**src/rtl/alu_pkg.sv**
```systemverilog
// Shared types for the ALU adder issue path: opcode encoding and adder flag bundle.
package alu_pkg;

    localparam int unsigned ALU_WIDTH = 32;

    typedef enum logic [1:0] {
        OP_ADD  = 2'd0,
        OP_SUB  = 2'd1,
        OP_CMP  = 2'd2,
        OP_PASS = 2'd3
    } alu_add_op_e;

    typedef struct packed {
        logic zero;
        logic overflow;
        logic exception;
    } add_flags_t;

endpackage

```
**src/rtl/alu_stat_counter.sv**
```systemverilog
// ALU status: sticky overflow bit and saturating count of completed operations.
module alu_stat_counter #(
    parameter int unsigned CNT_WIDTH = 16
) (
    input  logic                 clk,
    input  logic                 rst_n,
    input  logic                 done_i,
    input  logic                 ovf_i,
    input  logic                 clr_i,
    output logic                 sticky_o,
    output logic [CNT_WIDTH-1:0] count_o
);

    logic                 sticky_q, sticky_d;
    logic [CNT_WIDTH-1:0] count_q, count_d;

    // A completion with overflow in the same cycle as a clear keeps the bit set.
    always_comb begin
        sticky_d = sticky_q;
        count_d  = count_q;
        if (clr_i) begin
            sticky_d = 1'b0;
        end
        if (done_i && ovf_i) begin
            sticky_d = 1'b1;
        end
        if (done_i && (count_q != '1)) begin
            count_d = count_q + 1'b1;
        end
    end

    always_ff @(posedge clk) begin
        if (!rst_n) begin
            sticky_q <= 1'b0;
            count_q  <= '0;
        end else begin
            sticky_q <= sticky_d;
            count_q  <= count_d;
        end
    end

    assign sticky_o = sticky_q;
    assign count_o  = count_q;

endmodule

```
**src/rtl/alu_adder_issue.sv**
```systemverilog
// Two-entry issue stage for the external combinational adder: operand register (S1),
// result register (S2), plus ALU status counters.
module alu_adder_issue
    import alu_pkg::*;
#(
    parameter int unsigned WIDTH     = ALU_WIDTH,
    parameter int unsigned CNT_WIDTH = 16
) (
    input  logic                 clk,
    input  logic                 rst_n,
    input  logic                 in_valid,
    output logic                 in_ready,
    input  logic [1:0]           in_op,
    input  logic [WIDTH-1:0]     in_a,
    input  logic [WIDTH-1:0]     in_b,
    output logic [WIDTH-1:0]     add_i_1,
    output logic [WIDTH-1:0]     add_i_2,
    output logic                 add_invert_i_2,
    input  logic [WIDTH-1:0]     add_o,
    input  logic                 add_overflow_flag,
    input  logic                 add_zero_flag,
    input  logic                 add_exception_flag,
    output logic                 out_valid,
    input  logic                 out_ready,
    output logic [WIDTH-1:0]     out_result,
    output logic                 out_zero,
    output logic                 out_overflow,
    output logic                 out_exception,
    output logic                 sticky_ovf,
    input  logic                 clr_sticky,
    output logic [CNT_WIDTH-1:0] op_count
);

    logic        s1_valid_q, s1_valid_d;
    logic [WIDTH-1:0] s1_a_q, s1_a_d;
    logic [WIDTH-1:0] s1_b_q, s1_b_d;
    alu_add_op_e s1_op_q, s1_op_d;

    logic             out_valid_q, out_valid_d;
    logic [WIDTH-1:0] out_result_q, out_result_d;
    add_flags_t       out_flags_q, out_flags_d;

    logic s2_take;
    logic s1_adv;
    logic in_fire;
    logic s2_done;

    assign s2_take  = !out_valid_q || out_ready;
    assign s1_adv   = s1_valid_q && s2_take;
    assign in_ready = !s1_valid_q || s2_take;
    assign in_fire  = in_valid && in_ready;
    assign s2_done  = out_valid_q && out_ready;

    // Adder is driven straight from S1 so the inputs hold the last operands when idle.
    always_comb begin
        add_i_1        = s1_a_q;
        add_i_2        = s1_b_q;
        add_invert_i_2 = 1'b0;
        case (s1_op_q)
            OP_SUB, OP_CMP: add_invert_i_2 = 1'b1;
            OP_PASS:        add_i_2        = '0;
            default:        ;
        endcase
    end

    always_comb begin
        s1_valid_d = s1_valid_q;
        s1_a_d     = s1_a_q;
        s1_b_d     = s1_b_q;
        s1_op_d    = s1_op_q;
        if (in_fire) begin
            s1_valid_d = 1'b1;
            s1_a_d     = in_a;
            s1_b_d     = in_b;
            s1_op_d    = alu_add_op_e'(in_op);
        end else if (s1_adv) begin
            s1_valid_d = 1'b0;
        end
    end

    always_comb begin
        out_valid_d  = out_valid_q && !out_ready;
        out_result_d = out_result_q;
        out_flags_d  = out_flags_q;
        if (s1_adv) begin
            out_valid_d  = 1'b1;
            out_result_d = (s1_op_q == OP_CMP) ? '0 : add_o;
            out_flags_d  = '{zero:      add_zero_flag,
                             overflow:  add_overflow_flag,
                             exception: add_exception_flag};
        end
    end

    always_ff @(posedge clk) begin
        if (!rst_n) begin
            s1_valid_q   <= 1'b0;
            s1_a_q       <= '0;
            s1_b_q       <= '0;
            s1_op_q      <= OP_ADD;
            out_valid_q  <= 1'b0;
            out_result_q <= '0;
            out_flags_q  <= '0;
        end else begin
            s1_valid_q   <= s1_valid_d;
            s1_a_q       <= s1_a_d;
            s1_b_q       <= s1_b_d;
            s1_op_q      <= s1_op_d;
            out_valid_q  <= out_valid_d;
            out_result_q <= out_result_d;
            out_flags_q  <= out_flags_d;
        end
    end

    assign out_valid     = out_valid_q;
    assign out_result    = out_result_q;
    assign out_zero      = out_flags_q.zero;
    assign out_overflow  = out_flags_q.overflow;
    assign out_exception = out_flags_q.exception;

    alu_stat_counter #(
        .CNT_WIDTH(CNT_WIDTH)
    ) u_stat (
        .clk      (clk),
        .rst_n    (rst_n),
        .done_i   (s2_done),
        .ovf_i    (out_flags_q.overflow),
        .clr_i    (clr_sticky),
        .sticky_o (sticky_ovf),
        .count_o  (op_count)
    );

endmodule

```
**config.mk**
```make
export PLATFORM = asap7
export DESIGN_NAME = alu_adder_issue
export DESIGN_NICKNAME = d
export VERILOG_FILES = /design/src/rtl/alu_pkg.sv /design/src/rtl/alu_stat_counter.sv /design/src/rtl/alu_adder_issue.sv
export SDC_FILE = /design/constraint.sdc
export NUM_CORES = 1
export LEC_CHECK = 0
export BUFFER_PORTS_ARGS = -buffer_cell BUFx2_ASAP7_75t_R
export CAP_MARGIN = 20
export CELL_PAD_IN_SITES_DETAIL_PLACEMENT = 1
export CELL_PAD_IN_SITES_GLOBAL_PLACEMENT = 2
export CORE_UTILIZATION = 31
export CORNER = TC
export CTS_CLUSTER_DIAMETER = 30
export DETAILED_ROUTE_END_ITERATION = 7
export GPL_ROUTABILITY_DRIVEN = 0
export GPL_TIMING_DRIVEN = 0
export PLACE_DENSITY_LB_ADDON = 0.1
export SETUP_SLACK_MARGIN = 40.0
export SYNTH_ARGS = -nofsm -noshare
export SYNTH_HDL_FRONTEND = slang
export SYNTH_SLANG_ARGS = --single-unit
```
**constraint.sdc**
```tcl
# times in ps, capacitances in fF
create_clock -name clk -period 304 [get_ports clk]
set_clock_uncertainty 10 [all_clocks]
set_input_delay 0 -clock clk [delete_from_list [all_inputs] [get_ports clk]]
set_output_delay 0 -clock clk [all_outputs]
set_load 2 [all_outputs]
```
**asap7_excerpts/config.mk**
```make
# Excerpt of asap7/config.mk
# A value set with ?= is a default, which the design's own settings replace.
export DONT_USE_CELLS          = *x1p*_ASAP7* *xp*_ASAP7*
export DONT_USE_CELLS          += SDF* ICG*
export IO_PLACER_H             ?= M4
export IO_PLACER_V             ?= M5
export MIN_ROUTING_LAYER       ?= M2
export MIN_CLK_ROUTING_LAYER   ?= M4
export MAX_ROUTING_LAYER       ?= M7
```
**asap7_excerpts/tech.lef**
```lef
# Excerpt of asap7/lef/asap7_tech_1x_201209.lef
LAYER M1
  TYPE ROUTING ;
  DIRECTION VERTICAL ;
  PITCH 0.036 ;
  WIDTH 0.018 ;
END M1
LAYER M2
  TYPE ROUTING ;
  DIRECTION HORIZONTAL ;
  WIDTH 0.018 ;
  PITCH 0.045 0.036 ;
END M2
LAYER M3
  TYPE ROUTING ;
  DIRECTION VERTICAL ;
  PITCH 0.036 ;
  WIDTH 0.018 ;
END M3
LAYER M4
  TYPE ROUTING ;
  DIRECTION HORIZONTAL ;
  PITCH 0.048 ;
  WIDTH 0.024 ;
END M4
LAYER M5
  TYPE ROUTING ;
  DIRECTION VERTICAL ;
  PITCH 0.048 ;
  WIDTH 0.024 ;
END M5
LAYER M6
  TYPE ROUTING ;
  DIRECTION HORIZONTAL ;
  PITCH 0.064 ;
  WIDTH 0.032 ;
END M6
LAYER M7
  TYPE ROUTING ;
  DIRECTION VERTICAL ;
  PITCH 0.064 ;
  WIDTH 0.032 ;
  TYPE ROUTING ;
  DIRECTION VERTICAL ;
END M7
# Excerpt of asap7/lef/asap7sc7p5t_28_R_1x_220121a.lef
SITE asap7sc7p5t
  CLASS CORE ;
  SIZE 0.054 BY 0.270 ;
END asap7sc7p5t
```
**asap7_excerpts/setRC.tcl**
```tcl
# Excerpt of asap7/setRC.tcl
# Resistance in kohm and capacitance in fF, per um of wire. Final timing uses extracted values instead.
set_layer_rc -layer M2 -resistance 4.62311E-02 -capacitance 1.84542E-01
set_layer_rc -layer M3 -resistance 3.63251E-02 -capacitance 1.53955E-01
set_layer_rc -layer M4 -resistance 2.03083E-02 -capacitance 1.89434E-01
set_layer_rc -layer M5 -resistance 1.93005E-02 -capacitance 1.71593E-01
set_layer_rc -layer M6 -resistance 1.18619E-02 -capacitance 1.76146E-01
set_layer_rc -layer M7 -resistance 1.25311E-02 -capacitance 1.47030E-01
set_wire_rc -signal -resistance 3.23151E-02 -capacitance 1.73323E-01
set_wire_rc -clock -resistance 5.13971E-02 -capacitance 1.44549E-01
```
**asap7_excerpts/cells.lib**
```liberty
/* An excerpt, not the whole library; the values are those that the flow read. It holds, for a
   selection of cell families, the type with the most instances after synthesis of the first run. It
   also covers part of the worst setup path after layout of the first run. Delay tables are given
   for some arcs of that path. The other tables are samples, cut to their first index points. Units
   and nominal conditions, the same in each file, are given once. Other cells, attributes and tables
   are omitted. */
/* asap7/lib/NLDM/asap7sc7p5t_INVBUF_RVT_TT_nldm_220122.lib.gz */
library (asap7sc7p5t_INVBUF_RVT_TT_nldm_211120) {
  delay_model : table_lookup;
  capacitive_load_unit (1,ff);
  leakage_power_unit : "1pW";
  time_unit : "1ps";
  voltage_unit : "1V";
  nom_temperature : 25;
  nom_voltage : 0.7;
  operating_conditions (PVT_0P7V_25C) {
    process : 1;
    temperature : 25;
    voltage : 0.7;
  }
  cell (INVx1_ASAP7_75t_R) {
    area : 0.04374;
    leakage_power () {
      value : 51.1588;
    }
    pin (Y) {
      direction : output;
      function : "!A";
      max_capacitance : 46.08;
    }
    pin (A) {
      direction : input;
      capacitance : 0.619928;
    }
  }
}
/* asap7/lib/NLDM/asap7sc7p5t_OA_RVT_TT_nldm_211120.lib.gz */
library (asap7sc7p5t_OA_RVT_TT_nldm_211120) {
  cell (OA211x2_ASAP7_75t_R) {
    area : 0.11664;
    leakage_power () {
      value : 158.446;
    }
    pin (Y) {
      direction : output;
      function : "(A1 * B * C) + (A2 * B * C)";
      max_capacitance : 92.16;
    }
    pin (A1) {
      direction : input;
      capacitance : 0.488092;
    }
    pin (A2) {
      direction : input;
      capacitance : 0.516908;
    }
    pin (B) {
      direction : input;
      capacitance : 0.393812;
    }
    pin (C) {
      direction : input;
      capacitance : 0.404454;
    }
  }
}
/* asap7/lib/NLDM/asap7sc7p5t_SEQ_RVT_TT_nldm_220123.lib */
library (asap7sc7p5t_SEQ_RVT_TT_nldm_220123) {
  power_lut_template (passive_power_template_7x1) {
    variable_1 : input_transition_time;
  }
  cell (DFFHQNx1_ASAP7_75t_R) {
    area : 0.2916;
    leakage_power () {
      value : 229.737;
    }
    pin (QN) {
      direction : output;
      function : "IQN";
      max_capacitance : 46.08;
    }
    pin (CLK) {
      direction : input;
      capacitance : 0.474736;
      internal_power () {
        when : "(!D * !QN)";
        fall_power (passive_power_template_7x1) {
          index_1 ("5, 10");
          values ( \
            "0.573837, 0.570405" \
          );
        }
      }
    }
    pin (D) {
      direction : input;
      capacitance : 0.558822;
    }
    ff (IQN,IQNN) {
      clocked_on : "CLK";
      next_state : "!D";
    }
  }
}
/* asap7/lib/NLDM/asap7sc7p5t_SIMPLE_RVT_TT_nldm_211120.lib.gz */
library (asap7sc7p5t_SIMPLE_RVT_TT_nldm_211120) {
  lu_table_template (delay_template_7x7_x1) {
    variable_1 : input_net_transition;
    variable_2 : total_output_net_capacitance;
  }
  cell (NAND2x2_ASAP7_75t_R) {
    area : 0.1458;
    pin (Y) {
      direction : output;
      function : "(!A) + (!B)";
      max_capacitance : 92.16;
      timing () {
        related_pin : "B";
        timing_sense : negative_unate;
        timing_type : combinational;
        cell_rise (delay_template_7x7_x1) {
          index_1 ("5, 10, 20, 40, 80, 160, 320");
          index_2 ("1.44, 2.88, 5.76, 11.52, 23.04, 46.08, 92.16");
          values ( \
            "8.55846, 11.6375, 17.5814, 29.141, 52.0179, 97.6616, 188.907", \
            "10.295, 13.3457, 19.2224, 30.8196, 53.7091, 99.3381, 190.594", \
            "13.4508, 16.9193, 22.8014, 34.3481, 57.3793, 103.087, 194.19", \
            "17.9853, 22.6464, 30.0821, 42.0118, 64.8345, 110.384, 201.503", \
            "24.4276, 30.8978, 40.9095, 56.0028, 79.8764, 125.16, 216.191", \
            "33.6499, 42.5444, 56.2274, 77.4247, 108.551, 155.981, 247.081", \
            "47.8284, 59.1631, 78.1231, 107.036, 149.713, 212.42, 307.624" \
          );
        }
      }
    }
    pin (A) {
      direction : input;
      capacitance : 1.92205;
    }
    pin (B) {
      direction : input;
      capacitance : 2.03952;
    }
  }
  cell (NOR2x1_ASAP7_75t_R) {
    area : 0.08748;
    leakage_power () {
      value : 82.0628;
    }
    pin (Y) {
      direction : output;
      function : "(!A * !B)";
      max_capacitance : 46.08;
    }
    pin (A) {
      direction : input;
      capacitance : 1.00136;
    }
    pin (B) {
      direction : input;
      capacitance : 1.01718;
    }
  }
  cell (OR4x2_ASAP7_75t_R) {
    area : 0.11664;
    pin (Y) {
      direction : output;
      function : "(A) + (B) + (C) + (D)";
      max_capacitance : 92.16;
      timing () {
        related_pin : "D";
        timing_sense : positive_unate;
        timing_type : combinational;
        cell_fall (delay_template_7x7_x1) {
          index_1 ("5, 10, 20, 40, 80, 160, 320");
          index_2 ("1.44, 2.88, 5.76, 11.52, 23.04, 46.08, 92.16");
          values ( \
            "45.4296, 50.1401, 57.5439, 69.523, 90.2096, 128.554, 203.711", \
            "46.4845, 51.2015, 58.6112, 70.5957, 91.2721, 129.644, 204.758", \
            "48.3462, 53.0483, 60.4721, 72.4576, 93.1224, 131.505, 206.642", \
            "51.7087, 56.423, 63.8221, 75.8434, 96.5163, 134.886, 210.027", \
            "57.3003, 62.1038, 69.6292, 81.6375, 102.422, 140.747, 215.881", \
            "65.2709, 70.2597, 78.069, 90.4628, 111.522, 150.211, 225.392", \
            "78.0544, 83.3712, 91.613, 104.494, 126.104, 165.046, 240.467" \
          );
        }
      }
    }
    pin (A) {
      direction : input;
      capacitance : 0.594252;
    }
    pin (B) {
      direction : input;
      capacitance : 0.551577;
    }
    pin (C) {
      direction : input;
      capacitance : 0.548324;
    }
    pin (D) {
      direction : input;
      capacitance : 0.565738;
    }
  }
}
```
* Word level (Yosys, flattened, before mapping)
Cells that the tools add are included.
** Operators by class
- Add/subtract/negate cells :: 1
- Reductions and logical operators :: 14
- Muxes and demuxes :: 8
- Equal/unequal tests :: 4
** Operator list (number)
- two-way mux 32 bit :: 2
- adder 16 x 1 -> 16 bit (second input constant) :: 1
- != test 16 bit (second input constant) :: 1
- logical AND 1 bit :: 6
- two-way mux 1 bit :: 6
- == test 2 bit (second input constant) :: 2
- nonzero test 2 bit :: 2
- logical NOT 1 bit :: 3
- == test 2 x 1 -> 1 bit (second input constant) :: 1
- logical OR 1 bit :: 2
- OR reduction 2 bit :: 1
** Word-level totals
- Flip-flop bits (word level) :: 120
- Word-level logic and storage cells :: 38
- Output and inout port bits :: 119
- Input port bits :: 106

* Longest topological paths before layout
Gate-level depths: netlist of the first run.
- Word-level depth :: 5
- Mapped depth :: 6
- Gate-level depth less buffers :: 5

* Cells and area by module
Synthesis of the first run repeated with hierarchy kept, for this count alone.
** Second synthesis, totals
- Cell total of the unflattened synthesis :: 595
- Area, all modules :: 76.516 sq um
** Modules (own cells, without submodules)
- alu_adder_issue :: cells each 493, times used 1, area each 63.613 sq um, seq. area each 30.035 sq um
- alu_stat_counter :: cells each 102, times used 1, area each 12.903 sq um, seq. area each 4.957 sq um

* Least setup slack after synthesis of the first run
OpenSTA, ideal clock, no wires.
- Kind :: reg-to-reg
- Start :: register u_stat.count_q[12], in the netlist u_stat.count_o[12]
- End :: register u_stat.count_q[3], in the netlist u_stat.count_o[3]
- Stages on the path, launching flop included :: 6
- Period minus slack after synthesis :: 279.6 ps
- Arrival time :: 254.6 ps
- Library setup time :: 15.0 ps
- Data required time :: 279.0 ps
- Path buffers :: 0
- Slack :: 24.4 ps
- Cells stage by stage :: DFFHQNx1 OR4x2 OR4x2 NAND2x2 XNOR2x1 AND2x4
** On the way
- Longest elaborated chain between the ends :: 2
** Ends and longest elaborated chain
- start, declared :: line alu_stat_counter.sv:15 : logic [CNT_WIDTH-1:0] count_q, count_d;
- start signal, assigned :: line alu_stat_counter.sv:38 : count_q <= count_d;
- != test 16 bit :: line alu_stat_counter.sv:27 : if (done_i && (count_q != '1)) begin
- logical AND 1 bit :: line alu_stat_counter.sv:27
No other way between the ends.
A chain may end at the register's enable or synchronous reset.

* Worst setup path after layout of the first run
- Start :: register u_stat.count_q[3], in the netlist u_stat.count_o[3]
- End :: register u_stat.count_q[2], in the netlist u_stat.count_o[2]
Same word-level chain as after synthesis.

* Use of the excerpt's cells after synthesis of the first run
** Instances and area
- DFFHQNx1 :: number 120, total area 34.992 sq um
- INVx1 :: number 91, total area 3.980 sq um
- NOR2x1 :: number 73, total area 6.386 sq um
- OA211x2 :: number 71, total area 8.281 sq um
- NAND2x2 :: number 2, total area 0.292 sq um
- OR4x2 :: number 2, total area 0.233 sq um
- types not in the excerpt (26) :: number 230, total area 21.520 sq um
- all cells :: number 589, total area 75.685 sq um

* Slew, load and delay along the final worst setup path of the first run
With extracted wires. A load is pins plus wire; the timer also models wire resistance, so a delay can differ from the table's value at that load.
** Launch
- Kind :: reg-to-reg
- Clock arrival at the launching flip-flop :: 83.0 ps
** Arc by arc
- DFFHQNx1 :: timing arc CLK to QN, edges rise to fall, wire delay to the input 0.0 ps, input slew 14.9 ps, fanout 2, load 1.71 fF, cell delay 55.5 ps, arrival at the output 138.5 ps
- OR5x1 :: timing arc E to Y, edges fall to fall, wire delay to the input 0.1 ps, input slew 27.2 ps, fanout 3, load 1.82 fF, cell delay 56.0 ps, arrival at the output 194.5 ps
- OR4x2 :: timing arc D to Y, edges fall to fall, wire delay to the input 0.1 ps, input slew 24.7 ps, fanout 6, load 6.63 fF, cell delay 62.8 ps, arrival at the output 257.4 ps
- NAND2x2 :: timing arc B to Y, edges fall to rise, wire delay to the input 0.7 ps, input slew 36.7 ps, fanout 6, load 5.75 fF, cell delay 28.6 ps, arrival at the output 286.7 ps
- BUFx3 :: timing arc A to Y, edges rise to rise, wire delay to the input 0.4 ps, input slew 34.9 ps, fanout 2, load 1.97 fF, cell delay 25.1 ps, arrival at the output 312.2 ps
- AND3x1 :: timing arc B to Y, edges rise to rise, wire delay to the input 0.1 ps, input slew 11.1 ps, fanout 1, load 0.69 fF, cell delay 24.2 ps, arrival at the output 336.6 ps
** End of the path
- Arrival time :: 336.6 ps
- Data required time :: 363.8 ps
- Slack :: 27.2 ps

==> flow_summary.ini, run 1 <==
[sta]
timing.slew.headroom_pct = 81.2
finalHoldViolations = 2
worstMarginPinSlew_ps = 60.1
holdWs_ps = -4.68
rsz0062_at_grt = yes
fin_crit_sh_pct = 91.1
fin_crit_ps = 277
max_freq_mhz = 3610
drv_slew = 0
tns_ps = 0
setup-violations-final = 0

[yosys]
ys_types = 32
syn_area_per_cell_sq_um = 0.128
syn_nets = 695
ys_ff_latch = 120
yosysTopAreaCellShare_pct = 46.2
synthTopCellsByArea = DFFHQNx1 46%, OA211x2 11%, NOR2x1 8.4%, INVx1 5.3%, OA21x2 5.0%
syn_area_sq_um = 75.7
yosysWarnings = 1
yosys.area.top_type = DFFHQNx1
ys_seq_area_share_pct = 46.2
syn_inst = 589

[worst_setup_path]
cp.arrival_ps = 337
cp-startpoint = u_stat.count_o[3]$_SDFFE_PN0P_
reg2reg_from = u_stat.count_o[3]$_SDFFE_PN0P_
cp-end-kind = register
crit_fanout = 6
worstSetupPathType = register to register
setup.worst_path.start_class = register
required_ps = 364

[flow_run]
drv_cap = 0

[run_status]
status = complete, but fails checks
violations = hold timing

[drt]
dr_total_vias = 8360
drtIter0Drc = 105
drtPass1Iterations = 3
ant_nets = 0
via_per_inst = 5.96
detail_route.wl_per_cell_um = 2.12
drcViolationCount = 0
drt_wl_total_um = 2970

[clock_network]
clkSlewWorstSetupHoldPaths_ps = 18
numCtsBuffers = 17
clock_sinks = 120
tritoncts = built
htreeDepth = 4
clk_latency_ps = 85
cts-root-buf = BUFx4
ctsLongestPathBuffers = 2

[layout]
fin_util_pct = 58.1
diodes = 0
drive_gt1_share_pct = 69.9
fin_nets = 1383
nFillCells = 1933
area_growth_pct = 83.8

[placed_design]
post-dp-hpwl_um = 1650
io_buffer_count = 222

[global_routing]
grt_use_m2_pct = 19.7
m4_usage_pct = 3.21
grt_pass1_wl_um = 3580
grt_max_degree = 17
grt_use_total_pct = 9.10
grt_busiest_layer = M2
grt_overflow = 0
use_m3_pct = 18.3
grt_pass1_vias = 7417

[floorplanning]
core_sq_um = 239
die_h_um = 17.6
placementRows = 57
die_w_um = 17.6
ios = 225
die-area_sq_um = 311
start_util_pct = 31.6

[min_path]
hp-start = rst_n
hold_class = input port to register

[power_and_ir_drop]
power.density_nw_per_um2 = 10500
ir_drop_mv = 3.79
p_leak_nw = 138
fin_total_pwr_mw = 1.46
-- worst max-delay path, cell delays in order, from the launching register on --
cell and delay, ps:
DFFHQNx1 56, OR5x1 56, OR4x2 63, NAND2x2 29
BUFx3 25, AND3x1 24
-- area by class of cell --
class                   instances  area [sq um]  area share (%)
multi-input cells             334          35.2            25.3
plain buffers                  44          3.94            2.83
inverters                      91          3.99            2.87
well taps                     114          3.32            2.39
clock buffers                  26          6.11            4.39
clock inverters                 5         0.408           0.293
flip-flops and latches        120          35.0            25.2
repair buffers                669          51.1            36.7
-- worst paths after layout --
check,to,slack [ps],depth (start not counted)
hold reg to reg,u_stat.count_o[15]$_SDFFE_PN0P_,57,2
setup / recovery,u_stat.count_o[2]$_SDFFE_PN0P_,27,5
setup reg to reg,u_stat.count_o[2]$_SDFFE_PN0P_,27,5
hold / removal,u_stat.count_o[12]$_SDFFE_PN0P_,-5,5
-- registers in the layout, indices dropped and copies added, names as in the netlist, 2 cells and up --
register        flops
add_i_1            32
s1_op_q             2
u_stat.count_o     16
s1_b_q             32
out_result         32
-- power breakdown --
group          leakage [nW]  internal (mW)  switching (mW)
Clock                  9.82          0.434           0.211
Sequential             27.1          0.499          0.0192
Combinational           101          0.177           0.122
Total                   138           1.11           0.352
-- cells by family after synthesis --
logic type	after synthesis	share of synthesized area, %
AND/OR/NAND/NOR	176	21.3
flip-flops	120	46.2
XOR/XNOR	7	1.58
buffers and inverters	135	9.57
AO/OA/AOI/OAI	151	21.3
-- layout by cell type (no fill, tap or decap), types with 18 or more instances in the layout --
| cell | Yosys | layout |
|---|---|---|
| AND3x1 | 34 | 34 |
| AO21x1 | 35 | 35 |
| BUFx10 | 0 | 18 |
| BUFx2 | 42 | 636 |
| BUFx3 | 1 | 45 |
| BUFx6f | 0 | 31 |
| DFFHQNx1 | 120 | 118 |
| INVx1 | 91 | 90 |
| NAND2x1 | 35 | 35 |
| NOR2x1 | 73 | 48 |
| NOR2x2 | 0 | 25 |
| OA211x2 | 71 | 71 |
| OA21x2 | 37 | 37 |
-- synthesized netlist by cell type --
master	instances
BUFx2	42
NOR2x1	73
XNOR2x1	5
NAND3x1	1
AND5x1	1
OR3x1	6
AND2x2	6
AND3x2	1
BUFx4f	1
NAND2x2	2
NOR3x1	1
OR2x2	1
XNOR2x2	1
OR5x1	4
BUFx3	1
AND2x4	2
OR4x1	4
AO21x1	35
DFFHQNx1	120
INVx1	91
OAI21x1	4
OA21x2	37
AOI21x1	2
OR4x2	2
OR2x4	1
NAND2x1	35
AND3x1	34
AND4x1	2
OA211x2	71
AOI211x1	1
OAI22x1	1
XOR2x2	1
-- repair_timing --
action,in CTS,in global routing
resized for setup,24,91
setup buffers,25,6
pin swaps,7,13
endpoints found under the setup margin,141,92
gates cloned,0,3
hold buffers,198,215
endpoints found under the hold margin,115,114
-- stage by stage --
step                worst slack, ps  hold WS [ps]  cells  area [sq um]
global placement               11.7          21.6    925          95.3
detailed placement             10.2          21.9    925          95.3
floorplan                      29.2          1.50    589          75.8
global route                   21.7         0.984   1403           139
finish                         27.2         -4.68   1403           139
CTS                            30.0         -56.8   1179           119
-- metal layers --
| metal | vias to the layer above | routed length (um) |
|---|---|---|
| M3 | 495 | 1530 |
| M4 | 154 | 251 |
| M2 | 4403 | 1050 |
| M7 | - | 0 |
| M5 | 2 | 136 |
| M6 | 0 | 0 |
| M1 | 3306 | - |
Note: power is estimated with default switching activity, not from simulation.
==> inputs of run 2 (changes only) <==
--- a/config.mk
+++ b/config.mk
@@ -9,12 +9,12 @@
 export CAP_MARGIN = 20
 export CELL_PAD_IN_SITES_DETAIL_PLACEMENT = 1
 export CELL_PAD_IN_SITES_GLOBAL_PLACEMENT = 2
+export CORE_MARGIN = 0.75
 export CORE_UTILIZATION = 31
 export CORNER = TC
 export CTS_CLUSTER_DIAMETER = 30
 export DETAILED_ROUTE_END_ITERATION = 7
 export GPL_ROUTABILITY_DRIVEN = 0
-export GPL_TIMING_DRIVEN = 0
 export PLACE_DENSITY_LB_ADDON = 0.1
 export SETUP_SLACK_MARGIN = 40.0
 export SYNTH_ARGS = -nofsm -noshare
==> run 2 against run 1 <==
Net effect:
- the run still ends with hold timing unresolved
- fmax increased by 1.1%
- power fell by 8.2%
- worst hold slack got worse by 14 ps
- routed wire length is 8.1% lower
- clock power shrank 15%
- utilization down 2.7 points
- worst setup slack better by 3.1 ps
- critical path type unchanged
- critical endpoint is now u_stat.count_o[3]$_SDFFE_PN0P_
==> flow_summary.ini, run 2 (synthesis results as in run 1) <==
[run_status]
status = complete, but fails checks
violations = hold timing

[clock_network]
clkSlewWorstSetupHoldPaths_ps = 14
clk_latency_ps = 83
numCtsBuffers = 17
ctsLongestPathBuffers = 2
clock_sinks = 120
tritoncts = built
cts-root-buf = BUFx4
htreeDepth = 4

[worst_setup_path]
worstPathCellList = OR5x1 > OR4x2 > NAND2x2 > XNOR2x1 > AND2x4
crit_family = simple AND/OR/NAND/NOR gates
cp.depth = 5
max_stage_delay_ps = 63
worstSetupPathType = register to register
worstRegToRegCells = 5
crit_fanout = 7
crit_buf_inv = 0
cp.arrival_ps = 333
setup.worst_path.start_class = register
slowest_stage = OR4x2
required_ps = 363
cp-end-kind = register

[sta]
max_freq_mhz = 3650
worstMarginPinSlew_ps = 92.6
fin_crit_ps = 274
timing.slew.headroom_pct = 71.1
setup-violations-final = 0
finalHoldViolations = 4
tns_ps = 0
drv_slew = 0
holdWs_ps = -18.7
fin_crit_sh_pct = 90.0
rsz0062_at_grt = yes

[drt]
ant_nets = 0
dr_total_vias = 8134
drtIter0Drc = 133
via_per_inst = 5.92
wl_m3_um = 1440
drt-m2-wl_um = 987
drt_wl_total_um = 2730
dr_wl_m4_um = 187
drtPass1Iterations = 4
detail_route.wl_per_cell_um = 1.98
drcViolationCount = 0

[placed_design]
io_buffer_count = 224
post-dp-hpwl_um = 1400

[global_routing]
grt_overflow = 0
grt_max_degree = 84
grt_pass1_wl_um = 3390
grt_use_total_pct = 8.84
grt_pass1_vias = 7210

[floorplanning]
die_h_um = 17.1
ios = 225
die_w_um = 17.1
placementRows = 57
core_sq_um = 240
die-area_sq_um = 293
start_util_pct = 31.5

[layout]
fin_util_pct = 55.4
multiInputGateArea_sq_um = 33.7
final_common_cell = BUFx2
drive_gt1_share_pct = 67.0
area_growth_pct = 75.8
nFillCells = 1939
register_area_sq_um = 35.0
diodes = 0
mostFrequentLayoutCells = 645 x BUFx2, 120 x DFFHQNx1, 90 x INVx1, 73 x NOR2x1, 71 x OA211x2
fin_nets = 1354

[power_and_ir_drop]
power.density_nw_per_um2 = 10100
ir_drop_mv = 3.88
p_leak_nw = 128

[flow_run]
drv_cap = 0

[min_path]
min_path_cells = 5
hold_class = input port to register
run 2: cell types whose count changed in the layout (fill, tap and decap cells not counted), sizes merged:
| cell | before | now |
|---|---|---|
| BUF | 739 | 709 |
| INV | 96 | 98 |
run 2: power by group:
group	internal, mW	switching [mW]	leakage, nW
clock network	0.338	0.209	7.92
logic	0.165	0.116	93.2
registers	0.499	0.0162	27.0
total	1.00	0.341	128
run 2: cell type report:
class                           instances  share of cell area [%]
Clock buffer                           25                    3.64
Clock inverter                          7                   0.471
Inverter                               91                    3.00
Multi-Input combinational cell        334                    25.3
Sequential cell                       120                    26.3
Tap cell                              114                    2.50
Timing Repair Buffer                  684                    38.8
run 2: metrics by stage:
step / total power, mW / std cells / setup WS (ps) / hold slack [ps] / area [sq um]
after floorplan: 0.643 / 589 / 29.2 / 1.50 / 75.8
after global placement: 0.704 / 902 / 25.6 / 19.2 / 94.1
after detailed placement: 0.705 / 902 / 24.2 / 19.5 / 94.1
after CTS: 1.29 / 1131 / 26.4 / -57.9 / 114
after global routing: 1.38 / 1375 / 24.4 / -22.7 / 133
final: 1.34 / 1375 / 30.3 / -18.7 / 133
run 2: final timing paths:
kind	start	slack, ps	endpoint
worst max-delay path	u_stat.count_o[0]$_SDFFE_PN0P_	30	u_stat.count_o[3]$_SDFFE_PN0P_
worst min-delay path	add_o[25]	-19	out_result[25]$_SDFFE_PN0P_
worst max register to register	u_stat.count_o[0]$_SDFFE_PN0P_	30	u_stat.count_o[3]$_SDFFE_PN0P_
worst min register to register	u_stat.count_o[15]$_SDFFE_PN0P_	59	u_stat.count_o[15]$_SDFFE_PN0P_
run 2: metal layers:
| metal | track usage, % | share of wire [%] | vias up |
|---|---|---|---|
| M7 | 0 | 0 | - |
| M6 | 0 | 0 | 2 |
| M5 | 3.55 | 4.3 | 2 |
| M4 | 3.36 | 6.9 | 149 |
| M3 | 17.9 | 53 | 424 |
| M2 | 18.5 | 36 | 4304 |
| M1 | - | - | 3253 |
run 2: timing repair:
item	CTS	global route
hold buffers	189	230
setup endpoints to repair	63	96
endpoints found under the hold margin	117	116
cloned	0	4
resized for setup	8	17
pin swaps	4	10
setup buffers	8	10
run 2: worst register-to-register path, stage by stage (launching register included):
cell and delay [ps]:
DFFHQNx1 54, OR5x1 55, OR4x2 63, NAND2x2 30
XNOR2x1 28, AND2x4 21
==> inputs of run 3 (changes only) <==
--- a/config.mk
+++ b/config.mk
@@ -9,6 +9,7 @@
 export CAP_MARGIN = 20
 export CELL_PAD_IN_SITES_DETAIL_PLACEMENT = 1
 export CELL_PAD_IN_SITES_GLOBAL_PLACEMENT = 2
+export CORE_ASPECT_RATIO = 0.75
 export CORE_MARGIN = 0.75
 export CORE_UTILIZATION = 31
 export CORNER = TC
==> constraint.sdc (replaced) <==
# times in ps, capacitances in fF
create_clock -name clk -period 304 [get_ports clk]
set_clock_uncertainty 10 [all_clocks]
set_input_delay 0 -clock clk [delete_from_list [all_inputs] [get_ports clk]]
set_output_delay 0 -clock clk [all_outputs]
set_load 5 [all_outputs]
==> run 3 against run 2 <==
Net effect:
- the flow still finishes with violations (hold timing)
- count of clock-buffer cells in the layout grew 1
- critical endpoint unchanged
- register-to-register slack about the same
- critical path type unchanged
- die area up 0.17%
- power up 7.5%
- design area grew 1.6%
- sequential cell count unchanged
- sequential share of layout area decreased by 0.40 points
- critical path depth is the same
- worst setup slack improved by 0.13 ps
- clock power grew 9.7%
- utilization is 1.2 points higher
- sequential power is essentially flat
==> flow_summary.ini, run 3 (synthesis results as in run 1) <==
[drt]
dr_total_vias = 8099
drt_wl_total_um = 2720
detail_route.wl_per_cell_um = 2.01
drcViolationCount = 0
drtIter0Drc = 138
drtPass1Iterations = 3
ant_nets = 0
via_per_inst = 5.98

[layout]
stdcell_area_sq_um = 135
final_common_cell = BUFx2
instances_no_fill = 1354
mostFrequentLayoutCells = 618 x BUFx2, 120 x DFFHQNx1, 87 x INVx1, 71 x OA211x2, 55 x NOR2x1
area_growth_pct = 78.5
fin_nets = 1349
drive_gt1_share_pct = 68.6
diodes = 0
fin_util_pct = 56.6

[global_routing]
grt_pass1_wl_um = 3480
grt_overflow = 0
grt_pass1_vias = 7134
grt_use_total_pct = 9.10
grt_max_degree = 65

[sta]
fin_crit_sh_pct = 90.0
timing.slew.headroom_pct = 67.4
finalHoldViolations = 33
drv_slew = 0
worstMarginPinSlew_ps = 104
holdWs_ps = -21.4
rsz0062_at_grt = yes
setup-violations-final = 0
tns_ps = 0
fin_ws_ps = 30.4
fin_crit_ps = 274
max_freq_mhz = 3660

[clock_network]
tritoncts = built
ctsLongestPathBuffers = 2
clock_sinks = 120
clk_latency_ps = 83
cts-root-buf = BUFx4
numCtsBuffers = 17
htreeDepth = 4
clkSlewWorstSetupHoldPaths_ps = 16

[power_and_ir_drop]
ir_drop_mv = 3.81
power.density_nw_per_um2 = 10700
p_leak_nw = 133

[worst_setup_path]
cp.arrival_ps = 336
crit_buf_inv = 0
slowest_stage = OR4x2
required_ps = 366
worstPathCellList = OR5x1 > OR4x2 > NAND2x2 > XNOR2x1 > AND2x4
crit_family = simple AND/OR/NAND/NOR gates
setup.worst_path.start_class = register
crit_fanout = 7
max_stage_delay_ps = 63
cp-end-kind = register
worstSetupPathType = register to register

[floorplanning]
placementRows = 49
die_w_um = 19.5
start_util_pct = 31.7
die-area_sq_um = 294
die_h_um = 15.0
core_sq_um = 239
ios = 225

[placed_design]
dp.cells = 888
dp_slack_ps = 16.4
io_buffer_count = 224
post-dp-hpwl_um = 1450
placed_area_sq_um = 93.8

[run_status]
status = complete, but fails checks
violations = hold timing

[flow_run]
drv_cap = 0

[min_path]
hold_class = input port to register
-- run 3: cell types whose count changed in the layout (fill, tap and decap cells not counted), moves of 2 or more --
cell    delta
BUFx2     -27
BUFx24     +2
BUFx3      +6
BUFx6f    +14
INVx1      -3
INVx2      +3
INVx5      -2
NOR2x1    -18
NOR2x2    +18
-- run 3: worst min-delay path, stage by stage --
cell and delay [ps]:
BUFx2 15, BUFx2 17, BUFx2 17, AND3x1 14, OA21x2 22
-- run 3: stage by stage --
| step | total power, mW | hold slack, ps |
|---|---|---|
| 3_3_place_gp | 0.736 | 19.2 |
| 5_1_grt | 1.48 | -24.3 |
| 6_report | 1.44 | -21.4 |
| 2_1_floorplan | 0.674 | 1.50 |
| 3_5_place_dp | 0.738 | 19.9 |
| 4_1_cts | 1.37 | -57.3 |
-- run 3: cell type report --
type | count | area, sq um
clock buffer | 26 | 5.55
clock inverter | 6 | 0.496
fill | 1900 | 104
inverter | 91 | 4.04
multi-input combinational | 334 | 34.8
sequential | 120 | 35.0
tap | 98 | 2.86
timing repair buffer | 679 | 52.4
-- run 3: power by group --
part / internal (mW) / switching (mW) / leakage [nW]
clock network: 0.390 / 0.210 / 8.94
logic: 0.177 / 0.149 / 97.5
registers: 0.499 / 0.0183 / 27.0
-- run 3: path summary, 6_finish.rpt --
kind,startpoint,to,slack [ps],depth (start not counted)
setup / recovery,u_stat.count_o[1]$_SDFFE_PN0P_,u_stat.count_o[3]$_SDFFE_PN0P_,30,5
hold / removal,add_o[9],out_result[9]$_SDFFE_PN0P_,-21,5
setup reg to reg,u_stat.count_o[1]$_SDFFE_PN0P_,u_stat.count_o[3]$_SDFFE_PN0P_,30,5
hold reg to reg,u_stat.count_o[15]$_SDFFE_PN0P_,u_stat.count_o[15]$_SDFFE_PN0P_,48,1
-- run 3: timing repair --
item	in CTS	in global routing
setup buffers	10	6
endpoints found under the setup margin	102	103
gates cloned	0	4
resized for setup	12	82
hold endpoints to repair	119	119
pin swaps	4	9
hold buffers	188	226
-- run 3: per-layer routing --
| metal | wire [um] | track usage, % | vias up |
|---|---|---|---|
| M2 | 1040 | 20.0 | 4293 |
| M7 | 0 | 0 | - |
| M3 | 1370 | 17.7 | 424 |
| M1 | - | - | 3241 |
| M6 | 0 | 0 | 0 |
| M5 | 96 | 2.74 | 0 |
| M4 | 218 | 3.90 | 141 |
